`src/rtl/if_pkg.sv`:
```
// Shared types and defaults for the instruction-fetch prefetch stage.
package if_pkg;

  localparam int unsigned IF_DEFAULT_DEPTH = 4;
  localparam logic [31:0] IF_RESET_PC      = 32'h0000_0000;

  typedef struct packed {
    logic [31:0] pc;
    logic [31:0] instr;
  } if_entry_t;

  // Clear the byte-offset bits so every fetch address is word aligned.
  function automatic logic [31:0] if_word_align(input logic [31:0] addr);
    return addr & ~32'h0000_0003;
  endfunction

endpackage

```
`src/rtl/ifq_fifo.sv`:
```
// Circular prefetch queue with push/pop/flush, occupancy count and
// combinational head read.
module ifq_fifo
  import if_pkg::*;
#(
  parameter int unsigned DEPTH = IF_DEFAULT_DEPTH,
  localparam int unsigned PW   = $clog2(DEPTH),
  localparam int unsigned CW   = PW + 1
) (
  input  logic            clk,
  input  logic            rst_n,
  input  logic            push,
  input  if_entry_t       push_data,
  input  logic            pop,
  input  logic            flush,
  output logic [CW-1:0]   count,
  output if_entry_t       head
);

  if_entry_t       mem [DEPTH];
  logic [PW-1:0]   head_ptr;
  logic [PW-1:0]   tail_ptr;
  logic [CW-1:0]   cnt;
  logic            full;
  logic            empty;
  logic            do_push;
  logic            do_pop;

  assign full    = (cnt == CW'(DEPTH));
  assign empty   = (cnt == '0);
  assign do_push = push && !flush && !full;
  assign do_pop  = pop  && !flush && !empty;

  // Storage and pointers; flush only rewinds pointers and count.
  always_ff @(posedge clk or negedge rst_n) begin
    if (!rst_n) begin
      head_ptr <= '0;
      tail_ptr <= '0;
      cnt      <= '0;
      for (int i = 0; i < int'(DEPTH); i++) begin
        mem[i] <= '0;
      end
    end else if (flush) begin
      head_ptr <= '0;
      tail_ptr <= '0;
      cnt      <= '0;
    end else begin
      if (do_push) begin
        mem[tail_ptr] <= push_data;
        tail_ptr      <= tail_ptr + PW'(1);
      end
      if (do_pop) begin
        head_ptr <= head_ptr + PW'(1);
      end
      case ({do_push, do_pop})
        2'b10:   cnt <= cnt + CW'(1);
        2'b01:   cnt <= cnt - CW'(1);
        default: cnt <= cnt;
      endcase
    end
  end

  assign count = cnt;
  assign head  = mem[head_ptr];

endmodule

```
`src/rtl/if_prefetch_stage.sv`:
```
// Instruction-fetch stage: pc/issue control over a 1-cycle-latency imem and a
// prefetch queue feeding decode. Optional perf counters under IF_PERF_CNT_EN.
module if_prefetch_stage
  import if_pkg::*;
#(
  parameter int unsigned DEPTH    = IF_DEFAULT_DEPTH,
  parameter logic [31:0] RESET_PC = IF_RESET_PC
) (
  input  logic        clk,
  input  logic        reset,
  output logic        imem_req,
  output logic [31:0] imem_addr,
  input  logic [31:0] imem_rdata,
  input  logic        redirect,
  input  logic [31:0] redirect_pc,
  output logic        id_valid,
  input  logic        id_ready,
  output logic [31:0] id_instr,
  output logic [31:0] id_pc,
  output logic [31:0] id_pc_plus4
`ifdef IF_PERF_CNT_EN
  ,
  output logic [31:0] perf_fetch_cnt,
  output logic [31:0] perf_flush_cnt
`endif
);

  localparam int unsigned CW = $clog2(DEPTH) + 1;

  logic [31:0]   pc;
  logic [31:0]   fetch_pc;
  logic          inflight;
  logic [CW-1:0] count;
  logic [CW-1:0] credit;
  logic          push;
  logic          pop;
  if_entry_t     push_data;
  if_entry_t     head;

  // Issue only while queued plus in-flight entries leave a free slot.
  assign credit    = count + CW'(inflight);
  assign imem_req  = reset && !redirect && (credit < CW'(DEPTH));
  assign imem_addr = pc;

  assign push      = inflight && !redirect;
  assign pop       = id_valid && id_ready && !redirect;
  assign push_data = '{pc: fetch_pc, instr: imem_rdata};

  always_ff @(posedge clk or negedge reset) begin
    if (!reset) begin
      pc       <= RESET_PC;
      fetch_pc <= '0;
      inflight <= 1'b0;
    end else if (redirect) begin
      pc       <= if_word_align(redirect_pc);
      inflight <= 1'b0;
    end else begin
      inflight <= imem_req;
      if (imem_req) begin
        pc       <= pc + 32'd4;
        fetch_pc <= pc;
      end
    end
  end

  ifq_fifo #(
    .DEPTH (DEPTH)
  ) u_fifo (
    .clk       (clk),
    .rst_n     (reset),
    .push      (push),
    .push_data (push_data),
    .pop       (pop),
    .flush     (redirect),
    .count     (count),
    .head      (head)
  );

  assign id_valid    = (count != '0);
  assign id_instr    = head.instr;
  assign id_pc       = head.pc;
  assign id_pc_plus4 = head.pc + 32'd4;

`ifdef IF_PERF_CNT_EN
  // Free-running event counters, wrapping at 2^32.
  always_ff @(posedge clk or negedge reset) begin
    if (!reset) begin
      perf_fetch_cnt <= '0;
      perf_flush_cnt <= '0;
    end else begin
      if (imem_req) perf_fetch_cnt <= perf_fetch_cnt + 32'd1;
      if (redirect) perf_flush_cnt <= perf_flush_cnt + 32'd1;
    end
  end
`endif

endmodule
```
`config.mk`:
```
export PLATFORM = ihp-sg13g2
export DESIGN_NAME = if_prefetch_stage
export DESIGN_NICKNAME = d
export VERILOG_FILES = /design/src/rtl/if_pkg.sv /design/src/rtl/ifq_fifo.sv /design/src/rtl/if_prefetch_stage.sv
export SDC_FILE = /design/constraint.sdc
export NUM_CORES = 1
export LEC_CHECK = 0
export ABC_AREA = 1
export BUFFER_PORTS_ARGS = -buffer_cell sg13g2_buf_2
export CAP_MARGIN = 25
export CELL_PAD_IN_SITES_DETAIL_PLACEMENT = 1
export CELL_PAD_IN_SITES_GLOBAL_PLACEMENT = 2
export CORE_ASPECT_RATIO = 2
export CORE_MARGIN = 30
export CORE_UTILIZATION = 35
export DETAILED_ROUTE_END_ITERATION = 8
export HOLD_SLACK_MARGIN = 0.03
export PLACE_DENSITY = 0.87
export SYNTH_ARGS = -nofsm -noshare
export SYNTH_HDL_FRONTEND = slang
export SYNTH_SLANG_ARGS = --single-unit
```
`constraint.sdc`:
```
create_clock -name clk -period 7.5 [get_ports clk]
set_input_delay 0.75 -clock clk [delete_from_list [all_inputs] [get_ports clk]]
set_output_delay 0.75 -clock clk [all_outputs]
set_load 0.01 [all_outputs]
```
`ihp-sg13g2_excerpts/config.mk`:
```
# Some lines of ihp-sg13g2/config.mk
# A value set with ?= is a default, which the design's own settings replace.
export DONT_USE_CELLS += \
sg13g2_lgcp_1 \
sg13g2_sighold \
sg13g2_slgcp_1 \
sg13g2_dfrbp_2
export CORE_MARGIN ?= 17.5
export PLACE_DENSITY ?= 0.65
export MIN_ROUTING_LAYER    ?= Metal2
export MAX_ROUTING_LAYER    ?= Metal5
```
`ihp-sg13g2_excerpts/tech.lef`:
```
# Some lines of ihp-sg13g2/lef/sg13g2_tech.lef
LAYER Metal1
  TYPE ROUTING ;
  DIRECTION HORIZONTAL ;
  PITCH 0.42 ;
  WIDTH 0.16 ;
END Metal1
LAYER Metal2
  TYPE ROUTING ;
  DIRECTION VERTICAL ;
  PITCH 0.48 ;
  WIDTH 0.20 ;
END Metal2
LAYER Metal3
  TYPE ROUTING ;
  DIRECTION HORIZONTAL ;
  PITCH 0.42 ;
  WIDTH 0.20 ;
END Metal3
LAYER Metal4
  TYPE ROUTING ;
  DIRECTION VERTICAL ;
  PITCH 0.48 ;
  WIDTH 0.20 ;
END Metal4
LAYER Metal5
  TYPE ROUTING ;
  DIRECTION HORIZONTAL ;
  PITCH 0.42 ;
  WIDTH 0.20 ;
END Metal5
# Some lines of ihp-sg13g2/lef/sg13g2_stdcell.lef
SITE CoreSite
  CLASS CORE ;
  SIZE 0.48 BY 3.78 ;
END CoreSite
```
`ihp-sg13g2_excerpts/setRC.tcl`:
```
# Some lines of ihp-sg13g2/setRC.tcl
# Resistance in kohm and capacitance in pF, per um of wire. Final timing uses extracted values instead.
set_layer_rc -layer Metal2 -resistance 2.53519E-03 -capacitance 1.69121E-04
set_layer_rc -layer Metal3 -resistance 1.54329E-03 -capacitance 1.82832E-04
set_layer_rc -layer Metal4 -resistance 6.31424E-04 -capacitance 1.66454E-04
set_layer_rc -layer Metal5 -resistance 6.84051E-04 -capacitance 8.57431E-05
set_wire_rc -signal -resistance 2.07259E-03 -capacitance 1.73072E-04
set_wire_rc -clock -resistance 2.48603E-03 -capacitance 1.44812E-04
```
`ihp-sg13g2_excerpts/cells.lib`:
```
/* Parts of the Liberty data used for synthesis and timing (excerpt, values as in the source). It
   holds, for a selection of cell families, the type with the most instances after synthesis of the
   first run. It also covers part of the worst setup path after synthesis of the first run. Some of
   that path's arcs have their delay table, in full. Where several tables fit an arc's edges, the
   slowest sets its delay; tables that set no delay on this path are left out. Everything else is
   left out. */
/* ihp-sg13g2/lib/sg13g2_stdcell_typ_1p20V_25C.lib */
library (sg13g2_stdcell_typ_1p20V_25C) {
  delay_model : table_lookup;
  capacitive_load_unit (1,pf);
  leakage_power_unit : "1pW";
  time_unit : "1ns";
  voltage_unit : "1V";
  input_threshold_pct_fall : 50;
  input_threshold_pct_rise : 50;
  nom_temperature : 25;
  nom_voltage : 1.2;
  output_threshold_pct_fall : 50;
  output_threshold_pct_rise : 50;
  slew_lower_threshold_pct_fall : 20;
  slew_lower_threshold_pct_rise : 20;
  slew_upper_threshold_pct_fall : 80;
  slew_upper_threshold_pct_rise : 80;
  operating_conditions (sg13g2_stdcell_typ_1p20V_25C) {
    process : 1;
    temperature : 25;
    voltage : 1.2;
  }
  lu_table_template (TIMING_DELAY_7x7ds1) {
    variable_1 : input_net_transition;
    variable_2 : total_output_net_capacitance;
  }
  cell (sg13g2_buf_4) {
    area : 14.5152;
    pin (X) {
      direction : "output";
      function : "A";
      max_capacitance : 1.2;
      timing () {
        related_pin : "A";
        timing_sense : positive_unate;
        timing_type : combinational;
        cell_rise (TIMING_DELAY_7x7ds1) {
          index_1 ("0.0186, 0.0966, 0.174, 0.3294, 0.6408, 1.263, 2.5074");
          index_2 ("0.001, 0.0936, 0.156, 0.2592, 0.432, 0.72, 1.2");
          values ( \
            "0.0708627, 0.146472, 0.190494, 0.262318, 0.382614, 0.582578, 0.915767", \
            "0.112562, 0.189354, 0.233147, 0.305124, 0.425221, 0.625319, 0.958699", \
            "0.142069, 0.221334, 0.264958, 0.336668, 0.456993, 0.657009, 0.989728", \
            "0.186016, 0.270647, 0.313167, 0.384914, 0.504516, 0.704125, 1.03711", \
            "0.250398, 0.343617, 0.387176, 0.458528, 0.576566, 0.774763, 1.10751", \
            "0.343592, 0.452729, 0.497676, 0.567669, 0.685707, 0.882699, 1.21466", \
            "0.476174, 0.609273, 0.659483, 0.731131, 0.84833, 1.04444, 1.3752" \
          );
        }
      }
    }
    pin (A) {
      direction : "input";
      capacitance : 0.00370215;
    }
  }
  cell (sg13g2_dfrbpq_1) {
    area : 48.9888;
    cell_leakage_power : 510.516;
    pin (Q) {
      direction : "output";
      function : "IQ";
      max_capacitance : 0.3;
    }
    pin (CLK) {
      direction : "input";
      capacitance : 0.00276968;
    }
    pin (D) {
      direction : "input";
      capacitance : 0.00141962;
    }
    pin (RESET_B) {
      direction : "input";
      capacitance : 0.00508666;
    }
    ff (IQ,IQN) {
      clear : "RESET_B'";
      clocked_on : "CLK";
      next_state : "D";
    }
  }
  cell (sg13g2_nand2_1) {
    area : 7.2576;
    cell_leakage_power : 81.2456;
    pin (Y) {
      direction : "output";
      function : "!(A*B)";
      max_capacitance : 0.3;
    }
    pin (A) {
      direction : "input";
      capacitance : 0.00288593;
    }
    pin (B) {
      direction : "input";
      capacitance : 0.00297812;
    }
  }
  cell (sg13g2_nand4_1) {
    area : 10.8864;
    pin (Y) {
      direction : "output";
      function : "!(A*B*C*D)";
      max_capacitance : 0.3;
      timing () {
        related_pin : "B";
        timing_sense : negative_unate;
        timing_type : combinational;
        cell_fall (TIMING_DELAY_7x7ds1) {
          index_1 ("0.0186, 0.0966, 0.174, 0.3294, 0.6408, 1.263, 2.5074");
          index_2 ("0.001, 0.0234, 0.039, 0.0648, 0.108, 0.18, 0.3");
          values ( \
            "0.0712232, 0.249198, 0.371532, 0.573904, 0.912287, 1.4768, 2.41725", \
            "0.0971045, 0.281225, 0.404159, 0.607289, 0.945852, 1.51009, 2.45048", \
            "0.115536, 0.311595, 0.435433, 0.638403, 0.97753, 1.54208, 2.48256", \
            "0.142168, 0.366828, 0.495835, 0.701153, 1.0408, 1.60588, 2.54714", \
            "0.179651, 0.458491, 0.602686, 0.821321, 1.16821, 1.73442, 2.67545", \
            "0.235331, 0.597597, 0.774187, 1.02576, 1.4034, 1.98936, 2.93715", \
            "0.322433, 0.80121, 1.02814, 1.34115, 1.78887, 2.44142, 3.4374" \
          );
        }
      }
    }
    pin (A) {
      direction : "input";
      capacitance : 0.00287103;
    }
    pin (B) {
      direction : "input";
      capacitance : 0.00301034;
    }
    pin (C) {
      direction : "input";
      capacitance : 0.00302907;
    }
    pin (D) {
      direction : "input";
      capacitance : 0.00299934;
    }
  }
  cell (sg13g2_o21ai_1) {
    area : 9.072;
    cell_leakage_power : 126.64;
    pin (Y) {
      direction : "output";
      function : "!((A1+A2)*B1)";
      max_capacitance : 0.3;
    }
    pin (A1) {
      direction : "input";
      capacitance : 0.00337155;
    }
    pin (A2) {
      direction : "input";
      capacitance : 0.0033406;
    }
    pin (B1) {
      direction : "input";
      capacitance : 0.00320963;
    }
  }
  cell (sg13g2_xnor2_1) {
    area : 14.5152;
    pin (Y) {
      direction : "output";
      function : "!(A^B)";
      max_capacitance : 0.3;
      timing () {
        related_pin : "B";
        timing_sense : positive_unate;
        timing_type : combinational;
        when : "A";
        cell_fall (TIMING_DELAY_7x7ds1) {
          index_1 ("0.0186, 0.0966, 0.174, 0.3294, 0.6408, 1.263, 2.5074");
          index_2 ("0.001, 0.0234, 0.039, 0.0648, 0.108, 0.18, 0.3");
          values ( \
            "0.0719399, 0.16319, 0.226812, 0.332832, 0.510714, 0.807499, 1.30246", \
            "0.103958, 0.197621, 0.261463, 0.36738, 0.544958, 0.841922, 1.3369", \
            "0.124748, 0.219568, 0.283388, 0.389361, 0.566959, 0.863857, 1.35867", \
            "0.154555, 0.252014, 0.315671, 0.421833, 0.598694, 0.895938, 1.39053", \
            "0.19492, 0.296388, 0.360298, 0.466335, 0.643191, 0.939194, 1.43381", \
            "0.244924, 0.354675, 0.419307, 0.524735, 0.701758, 0.997893, 1.49123", \
            "0.304219, 0.432399, 0.497355, 0.60497, 0.782212, 1.07803, 1.5721" \
          );
        }
      }
    }
    pin (A) {
      direction : "input";
      capacitance : 0.00562179;
    }
    pin (B) {
      direction : "input";
      capacitance : 0.00508831;
    }
  }
}
```
# The excerpt's cells in the synthesized netlist of the first run
[synth_cells_by_type]
columns = ["cell", "n", "area_um2"]
rows = [
  ["nand2_1", 468, 3396.6],
  ["o21ai_1", 333, 3021.0],
  ["dfrbpq_1", 316, 15480.5],
  ["xnor2_1", 27, 391.9],
  ["nand4_1", 10, 108.9],
  ["buf_4", 1, 14.5],
  ["types not in the excerpt (21)", 578, 4709.8],
  ["total", 1733, 27123.0],
]

# Slew, load and delay along the worst setup path after synthesis of the first run
# OpenSTA, ideal clock, no wires.
[synth_launch]
kind = "register -> output"
launch_clock_arrival_ns = 0.0000
[synth_arcs]
columns = ["cell", "pins", "edge_in_out", "in_slew_ns", "load_pF", "arc_delay_ns"]
rows = [
  ["dfrbpq_1", "CLK->Q", "rise->rise", 0.0000, 0.0145, 0.1866],
  ["buf_8", "A->X", "rise->rise", 0.0689, 0.0464, 0.0982],
  ["buf_8", "A->X", "rise->rise", 0.0383, 0.0381, 0.0800],
  ["buf_4", "A->X", "rise->rise", 0.0331, 0.0300, 0.1023],
  ["a21oi_1", "A1->Y", "rise->fall", 0.0471, 0.0031, 0.0596],
  ["a22oi_1", "A1->Y", "fall->rise", 0.0440, 0.0023, 0.0708],
  ["buf_1", "A->X", "rise->rise", 0.0620, 0.0220, 0.1301],
  ["nand4_1", "B->Y", "rise->fall", 0.0985, 0.0161, 0.2219],
  ["nor3_2", "C->Y", "fall->rise", 0.2164, 0.0140, 0.1576],
  ["nand4_1", "A->Y", "rise->fall", 0.1484, 0.0161, 0.2279],
  ["nor3_2", "C->Y", "fall->rise", 0.2189, 0.0140, 0.1581],
  ["nand4_1", "A->Y", "rise->fall", 0.1487, 0.0161, 0.2280],
  ["nor3_2", "C->Y", "fall->rise", 0.2190, 0.0139, 0.1576],
  ["nand4_1", "A->Y", "rise->fall", 0.1481, 0.0133, 0.2033],
  ["nor3_2", "C->Y", "fall->rise", 0.1917, 0.0227, 0.1971],
  ["nand2_1", "A->Y", "rise->fall", 0.1941, 0.0051, 0.0935],
  ["xnor2_1", "B->Y", "fall->fall", 0.0707, 0.0100, 0.1306],
]
[synth_path_end]
arrival_time_ns = 2.5034
t_required_ns = 6.7500
setup_slack_ns = 4.2466

==> flow_summary.json, run 1 <==
{
  "status": "complete, no violations",
  "yosysWarnings": 1,
  "synth_comb_area_leader": "compound AO/OA/AOI/OAI gates",
  "cp-end-kind": "output pin",
  "die_h_microns": 454,
  "p_sw_frac": 0.250,
  "max_freq_mhz": 205,
  "synth-simple-area-share": 0.170,
  "place_hpwl_microns": 46600,
  "dieWidth_microns": 257,
  "wl_metal2_microns": 28800,
  "clock_latency_ps": 270,
  "numCtsBuffers": 49,
  "ir_drop_mv": 5.62,
  "postSynthCellCount": 1733,
  "cts_root_buffer": "buf_16",
  "yosys.area.top_type_share": 0.571,
  "drive_above_1_share": 0.126,
  "drt_wl_total_microns": 58900,
  "placementRows": 104,
  "nWellTaps": 0,
  "start_util": 0.351,
  "cp-start-kind": "register",
  "r2r-start": "imem_addr[3]$_DFFE_PN0P_",
  "worst_ep_required_time_ps": 6750,
  "synth_compound_area_frac": 0.176,
  "power_frac_clock": 0.243,
  "relSlewSlack": 0.836,
  "nets": 2136,
  "grt_util_all_layers": 0.0658,
  "finalClockSkew_ps": 5.03,
  "netlist_area_sq_mm": 0.0271,
  "hold_path_class": "register to register",
  "drt_iter0_drc": 368,
  "grt_remaining_overflow": 0,
  "cts_tree": "built",
  "viasPerCell": 6.02,
  "grt_pass1_vias": 13683,
  "fillers": 5414,
  "cap_violations": 0,
  "combinationalPowerShare": 0.222,
  "ys_seq_area_frac": 0.571,
  "fin_util": 0.411,
  "setup_viol": 0,
  "worstPathMaxFanout": 8,
  "syn2layout_area_growth_pct": 16.8,
  "worstMarginPinSlew_ps": 411,
  "antenna_found_initial": 0,
  "r2r_end": "imem_addr[29]$_DFFE_PN0P_",
  "h-tree-depth": 3,
  "reg2reg_depth": 22,
  "post-route-drc-count": 0,
  "ys_seq_elements": 316,
  "power_frac_seq": 0.535,
  "wl_metal3_microns": 29500,
  "crit_type": "register to output pin",
  "fin_tns_setup_ps": 0,
  "synthTopCellsByArea": "dfrbpq_1 (57%), nand2_1 (13%), o21ai_1 (11%), a21oi_1 (3.9%), buf_1 (3.2%)",
  "postCtsResizedCells": 0,
  "first_pass_iters": 4,
  "hp-start": "u_fifo.mem[180]$_DFFE_PN0P_",
  "p_switching_mw": 1.49,
  "coreArea_sq_mm": 0.0772,
  "finalPower_mw": 5.95,
  "p_leak_nw": 2830,
  "internal_power_mw": 4.46,
  "hold_buffers": 0,
  "grt_pass1_wl_microns": 91500,
  "wl_metal4_microns": 549,
  "wire_per_inst_microns": 28.5,
  "rrSetupSlack_ps": 4380,
  "yosys.area.top_type": "dfrbpq_1",
  "min_period_ps": 4890,
  "io_buffers": 189,
  "syn_area_per_cell_sq_um": 15.7,
  "synth_cell_type_count": 27,
  "highest_layer": "Metal4",
  "report.final.slew_viol_count": 0,
  "io_pins": 198,
  "antenna_cells_inserted": 0,
  "drt.antenna.violating_nets": 0,
  "dr_total_vias": 12440,
  "path_clk_slew_ps": 20,
  "cts_buffer_depth": 3,
  "place.gp.congestion": 0.535,
  "cp.arrival_ps": 4140,
  "synth_xor_area_frac": 0.0177,
  "dieArea_sq_mm": 0.117,
  "pwr_density_cell_mw_per_mm2": 188,
  "synthMuxAreaShare": 0,
  "fin_crit_sh": 0.652,
  "cts_setup_buffers": 0,
  "grt_max_degree": 9,
  "hold_viol_final": 0,
  "hold_path_depth": 2,
  "rsz0062_at_grt": "no",
  "cts_num_sinks": 316,
  "drv_fanout": 0,
  "hold_path_end": "u_fifo.mem[180]$_DFFE_PN0P_"
}
synth_stat cells:
master / count
nand2_1: 468
o21ai_1: 333
dfrbpq_1: 316
inv_1: 147
buf_1: 119
a21oi_1: 117
a22oi_1: 59
nand3_1: 41
nor2_1: 36
xnor2_1: 27
nand4_1: 10
nor2b_1: 10
nand2_2: 8
nor3_2: 7
nand2b_1: 6
xor2_1: 6
nor3_1: 5
and2_1: 4
buf_8: 4
a21oi_2: 2
nor2_2: 2
a21o_1: 1
and3_1: 1
buf_4: 1
inv_2: 1
inv_4: 1
tielo: 1
flip-flops by register name (all words and copies together) (netlist names):
register,cells
u_fifo.mem,248
fetch_pc,30
imem_addr,30
u_fifo.count,3
u_fifo.head_ptr,2
u_fifo.tail_ptr,2
inflight,1
worst max-delay path, cell delays in order (launching register included):
cell,delay (ps)
dfrbpq_1,250
buf_1,180
buf_1,180
buf_1,220
a21oi_1,110
o21ai_1,80
nand2_1,130
nor3_2,180
nand4_1,280
nor3_2,280
nand4_1,320
nor3_2,240
nand4_1,300
nor3_2,210
nand4_1,270
nor3_2,280
nand3_1,120
nand2_1,60
nand2_1,70
buf_2,100
cells by family (layout without fill, tap and decap cells):
logic type | after synthesis | count (layout)
simple gates | 598 | 598
compound gates | 512 | 512
flops | 316 | 316
buf+inv | 273 | 602
xor+xnor | 33 | 33
other cells | 1 | 6
layout by cell type, fill, tap and decap left out, drive strengths merged, types with 10 or more instances in the layout:
cell,Yosys,layout
inv,149,150
nor3,12,12
dfrbpq,316,316
xnor2,27,27
nor2,38,38
a22oi,59,59
nand3,41,41
nand4,10,10
nand2,476,476
o21ai,333,333
nor2b,10,10
a21oi,119,119
buf,124,452
layout make-up:
| type | count | area, sq um | area share |
|---|---|---|---|
| clock buffer | 49 | 2220 | 0.0701 |
| multi-input combinational | 1143 | 9850 | 0.311 |
| tie | 6 | 43.5 | 0.00137 |
| timing repair buffer | 403 | 3270 | 0.103 |
| sequential | 316 | 15500 | 0.488 |
| inverter | 149 | 818 | 0.0258 |
| clock inverter | 1 | 10.9 | 0.000344 |
per-layer routing:
| metal | vias to the layer above | GRT usage |
|---|---|---|
| Metal1 | 6621 | - |
| Metal2 | 5739 | 0.147 |
| Metal3 | 80 | 0.118 |
| Metal4 | 0 | 0 |
| Metal5 | - | 0 |
stage by stage:
stage / hold slack [ps] / area [sq um] / instances / setup WS (ps)
6_report: 285 / 31700 / 2067 / 2610
5_1_grt: 298 / 31700 / 2067 / 1880
4_1_cts: 287 / 31700 / 2067 / 2340
3_5_place_dp: 279 / 29500 / 2017 / 2670
3_3_place_gp: 277 / 29500 / 2017 / 2850
2_1_floorplan: 266 / 27200 / 1738 / 4250
power by group through the flow:
| stage | logic, mW | clock network [mW] | registers [mW] |
|---|---|---|---|
| 6_report | 1.32 | 1.45 | 3.18 |
| 5_1_grt | 1.52 | 1.52 | 3.23 |
| 4_1_cts | 1.36 | 1.46 | 3.19 |
| 3_5_place_dp | 1.35 | 0 | 3.20 |
| 3_3_place_gp | 1.31 | 0 | 3.19 |
| 2_1_floorplan | 0.782 | 0 | 3.15 |
worst max-delay path by stage:
stage                              startpoint               to  slack, ps  cells past startpoint
3_3_place_gp   u_fifo.head_ptr[0]$_DFFE_PN0P_  id_pc_plus4[30]       2850                     19
5_1_grt        u_fifo.head_ptr[0]$_DFFE_PN0P_  id_pc_plus4[31]       1880                     19
2_1_floorplan  u_fifo.head_ptr[0]$_DFFE_PN0P_  id_pc_plus4[29]       4250                     16
6_report       u_fifo.head_ptr[0]$_DFFE_PN0P_  id_pc_plus4[31]       2610                     19
3_5_place_dp   u_fifo.head_ptr[0]$_DFFE_PN0P_  id_pc_plus4[31]       2670                     19
4_1_cts        u_fifo.head_ptr[0]$_DFFE_PN0P_  id_pc_plus4[31]       2340                     19
(Power assumes the default switching activity.)
==> run 2: changes to the inputs <==
- clock period: 7.5 -> 4.5 ns (I/O delays scaled with it)
==> run 2 against run 1 <==
Compared with the run above: non-clock buffer count increased by 7; critical path depth grew 4; die area unchanged; final area is 0.22% higher; worst setup slack worse by 2200 ps; global-route usage grew 0.093 points; count of clock-buffer cells in the layout stayed put; highest routed layer unchanged; first-iteration DRC count increased by 24%; largest cell class unchanged; critical path type unchanged; sequential power up 67%; largest power group unchanged.
==> flow_summary.json, run 2 (synthesis gave the netlist of run 1 again) <==
{
  "cp-start-kind": "register",
  "fin_crit_sh": 0.903,
  "path_buf_inv": 6,
  "crit_chain": "buf_1 > buf_1 > nand2_2 > nand2_1 > nor2b_1 > nor2_2 > nand2_2 > nor3_2 > nand4_1 > buf_2 > nor3_2 > nand4_1 > buf_2 > nor3_2 > nand4_1 > nor3_2 > nand4_1 > nor3_2 > buf_8 > nand3_1 > nand2_1 > nand2_1 > buf_2",
  "antenna_found_initial": 0,
  "dieArea_sq_mm": 0.117,
  "largest_register_ffs": 248,
  "io_pins": 198,
  "hold_buffers": 0,
  "dieWidth_microns": 257,
  "placementRows": 104,
  "mostFrequentLayoutCells": "nand2_1 (468), o21ai_1 (333), dfrbpq_1 (316)",
  "top_register": "u_fifo.mem",
  "cp-end-kind": "output pin",
  "finalPower_mw": 9.93,
  "numCtsBuffers": 49,
  "cap_violations": 0,
  "setup_viol": 0,
  "viasPerCell": 6.01,
  "critical-path-top-delay-family": "simple AND/OR/NAND/NOR gates",
  "hold_viol_final": 0,
  "drive_above_1_share": 0.127,
  "place_hpwl_microns": 46900,
  "place.gp.congestion": 0.532,
  "relSlewSlack": 0.842,
  "finalClockSkew_ps": 5.22,
  "worstPathMaxFanout": 8,
  "wire_per_inst_microns": 28.9,
  "grt_pass1_wl_microns": 92700,
  "die_h_microns": 454,
  "path_clk_slew_ps": 20,
  "worst_ep_required_time_ps": 4050,
  "hold_path_class": "register to register",
  "max_freq_mhz": 246,
  "ir_drop_mv": 4.08,
  "slowest_stage": "nand4_1",
  "slowest_delay_ps": 260,
  "cts_num_sinks": 316,
  "pwr_density_cell_mw_per_mm2": 313,
  "layout.cells.non_filler": 2074,
  "drt_wl_total_microns": 59900,
  "cts_root_buffer": "buf_16",
  "cp.arrival_ps": 3620,
  "rrSetupSlack_ps": 1390,
  "worst_path_most_repeated_cell": "nor3_2",
  "min_period_ps": 4070,
  "grt_pass1_vias": 13813,
  "place_area_sq_mm": 0.0295,
  "cts_tree": "built",
  "grt_util_all_layers": 0.0667,
  "antenna_cells_inserted": 0,
  "drt.antenna.violating_nets": 0,
  "worstMarginPinSlew_ps": 396,
  "fin_tns_setup_ps": 0,
  "clock_latency_ps": 270,
  "grt_max_degree": 9,
  "layout_commonest_cell": "nand2_1",
  "grt_remaining_overflow": 0,
  "report.final.slew_viol_count": 0,
  "syn2layout_area_growth_pct": 17.1,
  "p_leak_nw": 2820,
  "final_cell_area_sq_mm": 0.0318,
  "nets": 2143,
  "crit_type": "register to output pin",
  "start_util": 0.351,
  "h-tree-depth": 3,
  "status": "complete, no violations",
  "coreArea_sq_mm": 0.0772,
  "nWellTaps": 0,
  "cts_buffer_depth": 3,
  "dp.cells": 2018,
  "first_pass_iters": 4,
  "drv_fanout": 0,
  "dr_total_vias": 12467,
  "io_buffers": 189,
  "post-route-drc-count": 0,
  "drt_iter0_drc": 458,
  "fin_util": 0.412
}
## run 2: cell types whose count changed in the layout (fill, tap and decap cells not counted), sizes merged
| cell | previous run | this run |
|---|---|---|
| buf | 452 | 459 |
## run 2: final timing paths
check | endpoint | startpoint | cells past startpoint
min | fetch_pc[26]$_DFFE_PN0P_ | fetch_pc[26]$_DFFE_PN0P_ | 2
max | id_pc_plus4[31] | u_fifo.head_ptr[0]$_DFFE_PN0P_ | 23
max in group asynchronous | u_fifo.mem[210]$_DFFE_PN0P_ | reset | 8
max reg2reg | imem_addr[29]$_DFFE_PN0P_ | imem_addr[3]$_DFFE_PN0P_ | 22
min in group asynchronous | imem_addr[7]$_DFFE_PN0P_ | reset | 2
min reg2reg | fetch_pc[26]$_DFFE_PN0P_ | fetch_pc[26]$_DFFE_PN0P_ | 2
## run 2: report_power, final
group	total (mW)	internal [mW]	switching, mW
logic	2.21	0.849	1.36
clock network	2.42	1.59	0.827
registers	5.31	5.00	0.309
total	9.93	7.43	2.50
## run 2: worst min-delay path: stages, from the launching register on
cell      delay, ps
dfrbpq_1        170
nand2_1          40
o21ai_1          40
## run 2: final cells by class
| cell class | count | area, sq um |
|---|---|---|
| Fill cell | 5408 | 45400 |
| Sequential cell | 316 | 15500 |
| Multi-Input combinational cell | 1143 | 9850 |
| Timing Repair Buffer | 410 | 3340 |
| Clock buffer | 49 | 2220 |
| Inverter | 149 | 818 |
| Tie cell | 6 | 43.5 |
| Clock inverter | 1 | 10.9 |
## run 2: metal layers
metal   wire length (microns)  global-route usage  vias to the layer above
Metal4                    307                   0                        0
Metal2                  29900               0.150                     5759
Metal5                      0                   0                        -
Metal3                  29700               0.119                       69
Metal1                      -                   -                     6639
## run 2: what timing repair did
action                                  in CTS  in global routing
setup buffers                                3                  3
endpoints found under the setup margin       4                  5
resized for setup                            0                  0
pin swaps                                    5                  2
## run 2: through the flow
step / worst slack [ps] / hold WS [ps]
after detailed placement: 180 / 280
after global placement: 356 / 277
after floorplan: 1550 / 266
final: 435 / 286
after CTS: 88.2 / 288
after global routing: -8.60 / 297
